## src/rtl/queue_ram_arbiter.sv

```systemverilog
// queue_ram_arbiter: round-robin owner of the shared Queue_RAM.
// Three agents (min scanner, child scanner, queue writer) take turns owning
// the RAM. A scan owns the read port for as long as its req is held. A write
// owns the write port for exactly one cycle. A dead TURN cycle separates
// owners so that stale registered read data never reaches the next owner.
// Queue occupancy is tracked here for the full/empty status.
module queue_ram_arbiter #(
  parameter int MAX_NODES = 100,
  parameter int ADDR_W    = 7,
  parameter int NODE_W    = 272
) (
  input  logic              clk,
  input  logic              reset,
  input  logic              min_req,
  input  logic [ADDR_W-1:0] min_read_address,
  input  logic              child_req,
  input  logic [ADDR_W-1:0] child_read_address,
  input  logic              wr_req,
  input  logic [1:0]        wr_op,
  input  logic [ADDR_W-1:0] wr_address,
  input  logic [NODE_W-1:0] wr_data,
  output logic              min_grant,
  output logic              child_grant,
  output logic              wr_ack,
  output logic              wr_error,
  output logic [ADDR_W-1:0] ram_read_address,
  output logic              ram_write_enable,
  output logic [ADDR_W-1:0] ram_write_address,
  output logic [NODE_W-1:0] ram_write_data,
  output logic [ADDR_W-1:0] node_count,
  output logic              queue_empty,
  output logic              queue_full
);

  typedef enum logic [2:0] {
    S_IDLE, S_OWN_MIN, S_OWN_CHILD, S_WRITE, S_TURN
  } state_t;

  typedef enum logic [1:0] {
    AG_MIN = 2'd0, AG_CHILD = 2'd1, AG_WR = 2'd2
  } agent_t;

  localparam logic [1:0] OP_INSERT = 2'b01;
  localparam logic [1:0] OP_REMOVE = 2'b10;

  state_t            r_state;
  agent_t            r_last_owner;
  logic              r_min_grant;
  logic              r_child_grant;
  logic              r_wr_ack;
  logic              r_wr_error;
  logic              r_write_en;
  logic [1:0]        r_wr_op;
  logic [ADDR_W-1:0] r_node_count;

  logic              w_pick_valid;
  agent_t            w_pick;
  logic              w_queue_full;
  logic              w_insert_reject;

  assign w_queue_full    = (r_node_count == ADDR_W'(MAX_NODES));
  assign w_insert_reject = (wr_op == OP_INSERT) && w_queue_full;

  // Round-robin choice: first pending request after the last owner.
  always_comb begin
    // NOTE: every output of a combinational block gets a default first, so
    // no path leaves it unassigned and no latch is inferred.
    w_pick_valid = 1'b0;
    w_pick       = AG_MIN;
    unique case (r_last_owner)
      AG_MIN: begin
        if (child_req)    begin w_pick_valid = 1'b1; w_pick = AG_CHILD; end
        else if (wr_req)  begin w_pick_valid = 1'b1; w_pick = AG_WR;    end
        else if (min_req) begin w_pick_valid = 1'b1; w_pick = AG_MIN;   end
      end
      AG_CHILD: begin
        if (wr_req)         begin w_pick_valid = 1'b1; w_pick = AG_WR;    end
        else if (min_req)   begin w_pick_valid = 1'b1; w_pick = AG_MIN;   end
        else if (child_req) begin w_pick_valid = 1'b1; w_pick = AG_CHILD; end
      end
      default: begin
        if (min_req)        begin w_pick_valid = 1'b1; w_pick = AG_MIN;   end
        else if (child_req) begin w_pick_valid = 1'b1; w_pick = AG_CHILD; end
        else if (wr_req)    begin w_pick_valid = 1'b1; w_pick = AG_WR;    end
      end
    endcase
  end

  // Ownership FSM with registered grant/ack/error/write-enable outputs.
  // TURN arbitrates like IDLE so owners are separated by exactly one dead cycle.
  always_ff @(posedge clk) begin
    // NOTE: sequential state uses non-blocking assignments so every register
    // samples pre-edge values regardless of statement order.
    if (reset) begin
      r_state       <= S_IDLE;
      r_last_owner  <= AG_WR;
      r_min_grant   <= 1'b0;
      r_child_grant <= 1'b0;
      r_wr_ack      <= 1'b0;
      r_wr_error    <= 1'b0;
      r_write_en    <= 1'b0;
      r_wr_op       <= 2'b00;
    end else begin
      r_wr_ack   <= 1'b0;
      r_wr_error <= 1'b0;
      r_write_en <= 1'b0;
      unique case (r_state)
        S_OWN_MIN: begin
          if (!min_req) begin
            r_state     <= S_TURN;
            r_min_grant <= 1'b0;
          end
        end
        S_OWN_CHILD: begin
          if (!child_req) begin
            r_state       <= S_TURN;
            r_child_grant <= 1'b0;
          end
        end
        S_WRITE: begin
          r_state <= S_TURN;
        end
        default: begin
          if (w_pick_valid) begin
            r_last_owner <= w_pick;
            unique case (w_pick)
              AG_MIN: begin
                r_state     <= S_OWN_MIN;
                r_min_grant <= 1'b1;
              end
              AG_CHILD: begin
                r_state       <= S_OWN_CHILD;
                r_child_grant <= 1'b1;
              end
              default: begin
                r_state    <= S_WRITE;
                r_wr_ack   <= 1'b1;
                r_wr_error <= w_insert_reject;
                r_write_en <= !w_insert_reject;
                r_wr_op    <= wr_op;
              end
            endcase
          end else begin
            r_state <= S_IDLE;
          end
        end
      endcase
    end
  end

  // Occupancy counter, updated on the edge that ends the write cycle; never wraps.
  always_ff @(posedge clk) begin
    if (reset) begin
      r_node_count <= '0;
    end else if (r_state == S_WRITE) begin
      if (r_wr_op == OP_INSERT && !r_wr_error) begin
        r_node_count <= r_node_count + ADDR_W'(1);
      end else if (r_wr_op == OP_REMOVE && r_node_count != '0) begin
        r_node_count <= r_node_count - ADDR_W'(1);
      end
    end
  end

  // Read address follows the current scanner owner, zero otherwise.
  always_comb begin
    ram_read_address = '0;
    if (r_state == S_OWN_MIN) begin
      ram_read_address = min_read_address;
    end else if (r_state == S_OWN_CHILD) begin
      ram_read_address = child_read_address;
    end
  end

  assign min_grant         = r_min_grant;
  assign child_grant       = r_child_grant;
  assign wr_ack            = r_wr_ack;
  assign wr_error          = r_wr_error;
  assign ram_write_enable  = r_write_en;
  assign ram_write_address = wr_address;
  assign ram_write_data    = wr_data;
  assign node_count        = r_node_count;
  assign queue_empty       = (r_node_count == '0);
  assign queue_full        = w_queue_full;

endmodule

```

## config.mk

```make
export PLATFORM = ihp-sg13g2
export DESIGN_NAME = queue_ram_arbiter
export DESIGN_NICKNAME = d
export VERILOG_FILES = /design/src/rtl/queue_ram_arbiter.sv
export SDC_FILE = /design/constraint.sdc
export NUM_CORES = 1
export LEC_CHECK = 0
export BUFFER_PORTS_ARGS = -buffer_cell sg13g2_buf_2
export CAP_MARGIN = 20
export CORE_AREA = 20 20 187 190
export CTS_CLUSTER_SIZE = 7
export DETAILED_ROUTE_END_ITERATION = 12
export DIE_AREA = 0 0 207 210
export GPL_TIMING_DRIVEN = 1
export PLACE_DENSITY = 0.62
export SYNTH_ARGS = -nofsm -noshare
export SYNTH_HDL_FRONTEND = slang
export SYNTH_SLANG_ARGS = --single-unit
```

## constraint.sdc

```tcl
create_clock -name clk -period 1.4 [get_ports clk]
set_input_delay 0.42 -clock clk [delete_from_list [all_inputs] [get_ports clk]]
set_output_delay 0.42 -clock clk [all_outputs]
set_load 0.03 [all_outputs]
```

Word-level counts from Yosys, hierarchy flattened. Index checks and enable logic that the tools add are counted.

Register bits: 19. Input port bits: 300. Output and inout port bits: 300. Logic and storage cells: 88.

Add/subtract/negate cells: 2. Equality and inequality tests: 11. Multiplexer cells: 35. Bitwise operators: 5. Reduce and logical (&&, ||, !) cells: 26.

Operators with widths (number): 2-to-1 mux 7 bit (4); 2-to-1 mux 1 bit (18); nonzero test 2 bit (5); 2-to-1 mux 3 bit (3); case mux 3 bit (3 select lines) (1); equality test 2 x 1 -> 1 bit, second input constant (4); 2-to-1 mux 2 bit (4); case mux 2 bit (2 select lines) (2); AND reduction 4 bit (2); adder 7 x 1 -> 7 bit, second input constant (1); equality test 7 bit, second input constant (1); zero test 7 bit (1); nonzero test 7 bit (1); OR reduction 7 bit (1); subtractor 7 x 1 -> 7 bit, second input constant (1); equality test 3 x 2 -> 1 bit, second input constant (2); case mux 1 bit (2 select lines) (3); AND reduction 2 bit (3); OR reduction 2 bit (3); inverter 1 bit (5); OR reduction 5 bit (1); zero test 2 bit (2); inequality test 2 bit, second input constant (2); equality test 3 x 1 -> 1 bit, second input constant (1); other kinds (5) (8).

Depth between registers and ports, before layout. Gate-level depths: netlist of run 1.

Depth in word-level cells: 8. Mapped depth: 5. Mapped depth without buffers: 5.

Worst setup path after synthesis of run 1. Ideal clock, no wire load.

Kind: flip-flop to flip-flop. Start: register r_node_count[0], in the netlist node_count[0]. End: register r_write_en, in the netlist ram_write_enable. Library setup time: 0.118 ns. Data arrival time: 1.231 ns. Data required time: 1.282 ns. Slack: 0.051 ns. Stages on the path, launching flop included: 5. Path buffers: 0. Period minus slack after synthesis: 1.349 ns. Cells stage by stage: dfrbpq_1 or2_1 nor4_1 nand3b_1 and2_1.

Word-level cells in the longest chain between the ends: 3.

RTL lines: from (decl) (line 54) `logic [ADDR_W-1:0] r_node_count;`; from (signal assigned) (line 157) `r_node_count <= r_node_count + ADDR_W'(1);`; from (signal assigned) (line 159) `r_node_count <= r_node_count - ADDR_W'(1);`; equality test 7 bit (line 61) `assign w_queue_full = (r_node_count == ADDR_W'(MAX_NODES));`; net queue_full (line 32) `output logic queue_full`; logical AND 1 bit (line 62) `assign w_insert_reject = (wr_op == OP_INSERT) && w_queue_full;`; zero test 1 bit (line 139) `r_write_en <= !w_insert_reject;`; to (signal assigned) (line 139); to (decl) (line 52) `logic r_write_en;`.

The timed path passes the listed nets, and every way through them passes these cells. A chain may end at the register's enable or synchronous reset.

Worst setup path in the final report of run 1.
Start: register r_node_count[1], in the netlist node_count[1]. End: output queue_full.

Word-level cells in the longest chain between the ends: 1.

RTL lines (line): equality test 7 bit (61); to (decl) (32).

Every way passes these cells.

==> flow_summary.json, run 1 <==
{
  "layout_setup_ws_ns": 0.103,
  "worstMarginPinSlew_ns": 0.227,
  "worst_setup_path_start_kind": "flip-flop",
  "cts_tree": "done",
  "area_delta_synth_final_pct": -31.8,
  "clock-skew-final_ns": 0.00554,
  "critPathKind": "flip-flop to output port",
  "fin_tns_setup_ns": 0,
  "htreeDepth": 2,
  "drc_errors": 0,
  "clockBufferDepth": 2,
  "dieHeight_um": 210,
  "cp.arrival_ns": 0.88,
  "die_area_um2": 43500,
  "drv_slew": 0,
  "io_pins": 600,
  "regArea_um2": 933,
  "layout-drive-gt1-share": 0.232,
  "synth_cell_types": 28,
  "avgSynthCellArea_um2": 9.86,
  "tapCellCount": 0,
  "fin_nets": 521,
  "cts_made_buffers": 5,
  "synthTopCellsByArea": "buf_1 (49%), dfrbpq_1 (22%), nor2_1 (4.0%)",
  "cellPowerDensity_nw_per_um2": 520,
  "wl_um": 10600,
  "rsz0062_at_grt": "false",
  "period_share": 0.927,
  "gr-total-overflow": 0,
  "cp_max_fo": 8,
  "synth.most_common_cell": "buf_1",
  "fp-row-count": 44,
  "path_cells": "or2_1 > nor4_1 > buf_2",
  "drv_fanout": 0,
  "drtIter0Drc": 68,
  "maxCapViolations": 0,
  "finalSetupViolCount": 0,
  "netlist_area_um2": 4190,
  "grt_pass1_wl_um": 13900,
  "hold_viol": 0,
  "core_area_um2": 27700,
  "synthTopCellsByCount": "buf_1 (281), nor2_1 (23), dfrbpq_1 (19)",
  "holdBufCountCts": 0,
  "io_buffer_count": 41,
  "holdWs_ns": 0.305,
  "period_minus_slack_ns": 1.30,
  "ys_seq_elements": 19,
  "insertion_delay_ns": 0.14,
  "cpMaxStageDelayCell": "dfrbpq_1",
  "slew_headroom": 0.910,
  "initial_core_util": 0.151,
  "synth_cells": 425,
  "ys.flop_type": "dfrbpq_1",
  "p_leak_nw": 1550,
  "fill_cells": 2117,
  "hp-class": "flip-flop to flip-flop",
  "worst_path_largest_cell_delay_ns": 0.23,
  "post-place-ws_ns": 0.123,
  "seq_area_frac_synth": 0.222,
  "hpwl_um": 8840,
  "via_count": 1668,
  "track_usage": 0.0307,
  "clk_pin_slew_ns": 0.03,
  "status": "finished, final reports clean",
  "antenna_found_initial": 0,
  "grt_max_degree": 9,
  "peakVddDrop_uv": 2680,
  "ant_nets": 0,
  "grt_pass1_vias": 1763,
  "yosysTopAreaCell": "buf_1",
  "antenna_cells": 0,
  "routed_via_density": 7.58,
  "wire_per_inst_um": 48.3,
  "fmax_ghz": 0.771,
  "crit_required_ns": 0.98,
  "cts.sinks": 19,
  "yosysWarnings": 1,
  "gp_congestion": 0.465,
  "multi_input_area_um2": 1170,
  "fp.dieW_um": 207,
  "endpoint_kind": "output port",
  "cts-root-buf": "buf_8",
  "dr.pass1.iters": 4,
  "yosys.area.top_type_share": 0.487
}
-- power breakdown --
part | internal, mW | total (mW) | switching (mW)
Combinational | 0.112 | 0.263 | 0.151
Clock | 0.265 | 0.422 | 0.155
Sequential | 0.782 | 0.799 | 0.0176
Total | 1.16 | 1.48 | 0.323
-- metal layers --
| metal | vias to the layer above | GRT usage | wire length (um) |
|---|---|---|---|
| Metal3 | 184 | 0.0429 | 4160 |
| Metal5 | - | 0.00966 | 860 |
| Metal1 | 658 | - | - |
| Metal2 | 802 | 0.0565 | 4510 |
| Metal4 | 24 | 0.0156 | 1100 |
-- cells by family after synthesis --
group           count (synthesis)  synth area share
buf+inv                       288             0.499
simple gates                   77             0.165
compound gates                 32            0.0796
flops                          19             0.222
mux                             6            0.0260
xor+xnor                        2           0.00693
other cells                     1           0.00173
-- layout make-up --
cell class / count / share of cell area
clock inverters: 1 / 0.00191
clock buffers: 5 / 0.0413
flip-flops and latches: 19 / 0.327
inverters: 5 / 0.00953
repair buffers: 54 / 0.163
tie cells: 19 / 0.0483
multi-input cells: 117 / 0.409
-- repair_timing --
| action | 4_1_cts | 5_1_grt |
|---|---|---|
| endpoints found under the setup margin | 2 | 1 |
| gates resized for setup | 2 | 1 |
| endpoints found under the hold margin | 0 | 0 |
| setup buffers | 0 | 0 |
| pin swaps | 0 | 0 |
-- stage by stage --
step	total power, mW	util	cell area (um2)	cells
2_1_floorplan	1.53	-	4320	443
3_3_place_gp	1.07	0.0983	2720	214
3_5_place_dp	1.07	0.0983	2720	214
4_1_cts	1.50	0.103	2850	220
5_1_grt	1.56	0.103	2860	220
6_report	1.48	0.103	2860	220
-- registers in the layout, summed over array words and instances (netlist names) --
signal and cells:
wr_ack 1, r_wr_op 2, wr_error 1, r_state 3
r_last_owner 2, child_grant 1, min_grant 1, ram_write_enable 1
node_count 7
-- path summary, 6_finish.rpt --
| path | startpoint | to | slack [ns] | depth (start not counted) |
|---|---|---|---|---|
| max | node_count[1]$_SDFFE_PP0P_ | queue_full | 0.10 | 3 |
| min | child_grant$_SDFFE_PP0P_ | child_grant$_SDFFE_PP0P_ | 0.30 | 2 |
| max reg2reg | node_count[0]$_SDFFE_PP0P_ | node_count[5]$_SDFFE_PP0P_ | 0.18 | 6 |
| min reg2reg | child_grant$_SDFFE_PP0P_ | child_grant$_SDFFE_PP0P_ | 0.30 | 2 |
-- placed cells by master, fill, tap and decap left out, types with 3 or more instances in the layout --
cell type,instances
a21oi_1,8
nor3_1,4
o21ai_1,10
buf_1,13
buf_8,5
dfrbpq_1,18
and2_1,3
nand2b_1,5
nand3_1,4
buf_2,41
tiehi,19
mux2_1,6
nand3b_1,3
a22oi_1,8
nor2b_1,11
inv_1,6
nor2_1,23
a221oi_1,3
nand2_1,7
or2_1,6
-- worst max-delay path, delay by kind of cell (launching register included) --
kind	cells	cell delay, ns
flip-flops	1	0.23
buffers and inverters	1	0.17
AND/OR/NAND/NOR	2	0.33
No activity file was read; power rests on OpenSTA's default activity.
==> inputs of run 2 (changes only) <==
--- a/config.mk
+++ b/config.mk
@@ -8,6 +8,7 @@
 export BUFFER_PORTS_ARGS = -buffer_cell sg13g2_buf_2
 export CAP_MARGIN = 20
 export CORE_AREA = 20 20 187 190
+export CTS_BUF_LIST = sg13g2_buf_4
 export CTS_CLUSTER_SIZE = 7
 export DETAILED_ROUTE_END_ITERATION = 12
 export DIE_AREA = 0 0 207 210
==> flow_summary.json, run 2 (same netlist as run 1, synthesis figures left out) <==
{
  "cp_max_fo": 7,
  "finalSetupViolCount": 0,
  "io_buffer_count": 41,
  "worstSetupPathDepth": 4,
  "crit_required_ns": 0.98,
  "peakVddDrop_uv": 2490,
  "hp-class": "flip-flop to flip-flop",
  "cpMaxStageDelayCell": "dfrbpq_2",
  "multi_input_area_um2": 1180,
  "io_pins": 600,
  "worstRegToRegCells": 6,
  "endpoint": "ram_read_address[1]",
  "largest_reg_flops": 7,
  "wl_um": 10700,
  "worstReg2RegStart": "node_count[0]$_SDFFE_PP0P_",
  "crit_family": "simple AND/OR/NAND/NOR gates",
  "post-place-ws_ns": 0.123,
  "crit_start": "r_state[0]$_SDFFE_PP0P_",
  "utilization": 0.102,
  "maxCapViolations": 0,
  "layout_setup_ws_ns": 0.103,
  "hpwl_um": 8840,
  "critPathKind": "flip-flop to output port",
  "fp.dieW_um": 207,
  "cellPowerDensity_nw_per_um2": 470,
  "initial_core_util": 0.151,
  "layout_common_cells": "buf_2 (41), nor2_1 (23), tiehi (19)",
  "antenna_found_initial": 0,
  "wire_per_inst_um": 48.3,
  "area_delta_synth_final_pct": -32.4,
  "r2r_slack_ns": 0.17,
  "p_leak_nw": 1550,
  "grt_max_degree": 9,
  "tapCellCount": 0,
  "fill_cells": 2117,
  "worst_setup_path_start_kind": "flip-flop",
  "routed_via_density": 7.50,
  "cts-root-buf": "buf_4",
  "worst_r2r_endpoint": "node_count[5]$_SDFFE_PP0P_",
  "fin_tns_setup_ns": 0,
  "regArea_um2": 938,
  "core_area_um2": 27700,
  "slew_headroom": 0.914,
  "gr-total-overflow": 0,
  "hold_path.startpoint": "child_grant$_SDFFE_PP0P_",
  "via_count": 1657,
  "antenna_cells": 0,
  "htreeDepth": 2,
  "drv_slew": 0,
  "insertion_delay_ns": 0.19,
  "worstMarginPinSlew_ns": 0.216,
  "period_minus_slack_ns": 1.30,
  "fin_nets": 522,
  "dieHeight_um": 210,
  "crit_buf_inv": 1,
  "wirelength_metal2_um": 4560,
  "wl_metal4_um": 1090,
  "path_cells": "nor2b_2 > a22oi_1 > nor2_1 > buf_2",
  "drtIter0Drc": 79,
  "holdBufCountCts": 0,
  "worst_path_largest_cell_delay_ns": 0.20,
  "cts_made_buffers": 5,
  "gp_congestion": 0.465,
  "hold_viol": 0,
  "track_usage": 0.0310,
  "layout-drive-gt1-share": 0.249,
  "cp.arrival_ns": 0.88,
  "grt_pass1_wl_um": 14000,
  "clockBufferDepth": 2,
  "drc_errors": 0,
  "die_area_um2": 43500,
  "fmax_ghz": 0.771,
  "clk_pin_slew_ns": 0.04,
  "dr.pass1.iters": 4,
  "period_share": 0.926,
  "fp-row-count": 44,
  "final_common_cell": "buf_2",
  "grt_pass1_vias": 1768,
  "ant_nets": 0,
  "endpoint_kind": "output port",
  "rsz0062_at_grt": "false",
  "power_mw": 1.33,
  "status": "finished, final reports clean",
  "drv_fanout": 0,
  "clock-skew-final_ns": 0.0107,
  "cts_tree": "done",
  "cts.sinks": 19,
  "metal3_length_um": 4160
}
==> run 2: repair_timing <==
action                     4_1_cts  5_1_grt
hold endpoints to repair         0        0
setup endpoints to repair        7        8
setup buffers                    0        1
gates resized for setup          2        5
cloned                           0        0
==> run 2: layout make-up <==
type,instances,area share
tie,19,0.0487
clock inverter,1,0.00192
inverter,5,0.00960
clock buffer,5,0.0256
timing repair buffer,55,0.167
sequential,19,0.331
multi-input combinational,117,0.416
==> run 2: routing by layer <==
layer / part of all wire / vias to the layer above / track usage
Metal3: 0.39 / 187 / 0.0432
Metal1: - / 656 / -
Metal2: 0.43 / 790 / 0.0575
Metal4: 0.10 / 24 / 0.0156
Metal5: 0.081 / - / 0.00966
==> run 2: metrics by stage <==
| stage | area [um2] | hold slack (ns) | instances |
|---|---|---|---|
| after detailed placement | 2720 | 0.308 | 214 |
| after CTS | 2810 | 0.321 | 220 |
| final | 2830 | 0.310 | 221 |
| after global placement | 2720 | 0.295 | 214 |
| after floorplan | 4320 | 0.297 | 443 |
| after global routing | 2830 | 0.341 | 221 |
==> run 2: where the power goes <==
group          internal (mW)  switching [mW]
clock network          0.134           0.132
registers              0.780          0.0156
logic                  0.113           0.154
total                   1.03           0.302
==> run 2: worst reg2reg max path, stage delays in order (launching register included) <==
cell	delay, ns
dfrbpq_1	0.19
buf_1	0.13
nor3_1	0.15
o21ai_1	0.11
or3_2	0.18
a221oi_1	0.16
mux2_1	0.19
==> run 2: worst min path at each step <==
stage               slack (ns)                           end  cells past startpoint
floorplan                 0.30  r_last_owner[0]$_SDFFE_PP0P_                      2
global placement          0.29      child_grant$_SDFFE_PP0P_                      2
detailed placement        0.31        min_grant$_SDFFE_PP0P_                      2
CTS                       0.32      child_grant$_SDFFE_PP0P_                      2
global route              0.34      child_grant$_SDFFE_PP0P_                      2
finish                    0.31      child_grant$_SDFFE_PP0P_                      2
==> inputs of run 3 (changes only) <==
--- a/config.mk
+++ b/config.mk
@@ -14,6 +14,8 @@
 export DIE_AREA = 0 0 207 210
 export GPL_TIMING_DRIVEN = 1
 export PLACE_DENSITY = 0.62
+export RECOVER_POWER = 50
+export REMOVE_ABC_BUFFERS = 1
 export SYNTH_ARGS = -nofsm -noshare
 export SYNTH_HDL_FRONTEND = slang
 export SYNTH_SLANG_ARGS = --single-unit
==> flow_summary.json, run 3 (same netlist as run 1, synthesis figures left out) <==
{
  "clk_pin_slew_ns": 0.05,
  "dpl-instance-area_um2": 2710,
  "layout_common_cells": "buf_2 (41), nor2_1 (23), tiehi (19)",
  "antenna_found_initial": 0,
  "status": "finished, final reports clean",
  "worst_setup_path_start_kind": "flip-flop",
  "io_pins": 600,
  "insertion_delay_ns": 0.20,
  "drv_fanout": 0,
  "drv_slew": 0,
  "hold_viol": 0,
  "drc_errors": 0,
  "tapCellCount": 0,
  "core_area_um2": 27700,
  "wl_um": 77600,
  "crit_required_ns": 0.98,
  "p_leak_nw": 1550,
  "clockBufferDepth": 2,
  "dr.pass1.iters": 4,
  "grt_pass1_wl_um": 81000,
  "initial_core_util": 0.151,
  "rsz0062_at_grt": "true",
  "cp_max_fo": 7,
  "cts_tree": "done",
  "fp-row-count": 44,
  "cp.arrival_ns": 0.97,
  "antenna_cells": 0,
  "cts_made_buffers": 5,
  "fp.dieW_um": 207,
  "via_count": 2587,
  "area_delta_synth_final_pct": -31.6,
  "grt_pass1_vias": 1679,
  "maxCapViolations": 0,
  "period_share": 0.992,
  "gp_congestion": 1.10,
  "io_buffer_count": 41,
  "fin_nets": 524,
  "track_usage": 0.229,
  "die_area_um2": 43500,
  "htreeDepth": 2,
  "finalSetupViolCount": 0,
  "clock-skew-final_ns": 0.00559,
  "layout_setup_ws_ns": 0.0114,
  "largest_reg_flops": 7,
  "final_area_um2": 2870,
  "dieHeight_um": 210,
  "cts-root-buf": "buf_4",
  "post-place-ws_ns": 0.104,
  "endpoint_kind": "output port",
  "ant_nets": 0,
  "placedCellCount": 211,
  "final_common_cell": "buf_2",
  "peakVddDrop_uv": 6320,
  "fmax_ghz": 0.720,
  "holdBufCountCts": 0,
  "gr-total-overflow": 0,
  "layout-drive-gt1-share": 0.256,
  "grt_max_degree": 9,
  "hold_depth": 2,
  "worstMarginPinSlew_ns": 0.274,
  "drtIter0Drc": 611,
  "wire_per_inst_um": 348,
  "hpwl_um": 75900,
  "cellPowerDensity_nw_per_um2": 477,
  "path_cells": "nor2b_1 > buf_4 > a22oi_1 > nor2_1 > buf_2",
  "final_cell_count_no_fill": 223,
  "cpMaxStageDelayCell": "dfrbpq_1",
  "worst_path_largest_cell_delay_ns": 0.22,
  "worstRegToRegCells": 7,
  "critPathKind": "flip-flop to output port",
  "routed_via_density": 11.6,
  "slew_headroom": 0.891,
  "hp-class": "flip-flop to flip-flop",
  "cts.sinks": 19,
  "period_minus_slack_ns": 1.39
}
[run 3: cell count changes in the layout (fill, tap and decap cells not counted)]
cell / delta
buf_1: -1
nor2b_2: -1
nor2b_1: +1
buf_4: +3
[run 3: path summary, 6_finish.rpt]
check / slack, ns / to / startpoint
hold reg to reg: 0.32 / child_grant$_SDFFE_PP0P_ / child_grant$_SDFFE_PP0P_
hold / removal: 0.32 / child_grant$_SDFFE_PP0P_ / child_grant$_SDFFE_PP0P_
setup / recovery: 0.01 / ram_read_address[5] / r_state[0]$_SDFFE_PP0P_
setup reg to reg: 0.12 / node_count[4]$_SDFFE_PP0P_ / node_count[5]$_SDFFE_PP0P_
[run 3: cell type report]
class | count | area, um2
flip-flops and latches | 19 | 938
tie cells | 19 | 138
clock buffers | 5 | 72.6
fillers | 2123 | 24800
clock inverters | 1 | 5.44
inverters | 5 | 27.2
repair buffers | 57 | 510
multi-input cells | 117 | 1180
[run 3: power breakdown]
part | internal (mW) | total (mW) | switching (mW)
combinational | 0.116 | 0.283 | 0.167
clock | 0.134 | 0.282 | 0.146
sequential | 0.779 | 0.804 | 0.0252
total | 1.03 | 1.37 | 0.338
[run 3: per-stage QoR]
stage	setup TNS (ns)	total power, mW	util	hold WS (ns)
after floorplan	0	0.969	-	0.290
after global placement	0	1.08	0.0977	0.300
after detailed placement	0	1.07	0.0977	0.300
after CTS	0	1.34	0.101	0.312
after global routing	-0.0423	1.39	0.103	0.333
final	0	1.37	0.103	0.316
[run 3: layer usage]
metal	GRT usage	wire [um]
Metal4	0.0539	7030
Metal3	0.316	31100
Metal2	0.575	39200
Metal5	0.00170	218
[run 3: worst max-delay path, delay by kind of cell, from the launching register on]
kind | cells | cell delay [ns]
buffers and inverters | 2 | 0.28
DFF | 1 | 0.22
and+or+nand+nor | 2 | 0.20
AOI/OAI and AO/OA | 1 | 0.08
[run 3: what timing repair did]
| action | CTS | global route |
|---|---|---|
| resized for setup | 3 | 9 |
| setup buffers | 0 | 6 |
| setup endpoints to repair | 8 | 9 |
| pin swaps | 0 | 3 |
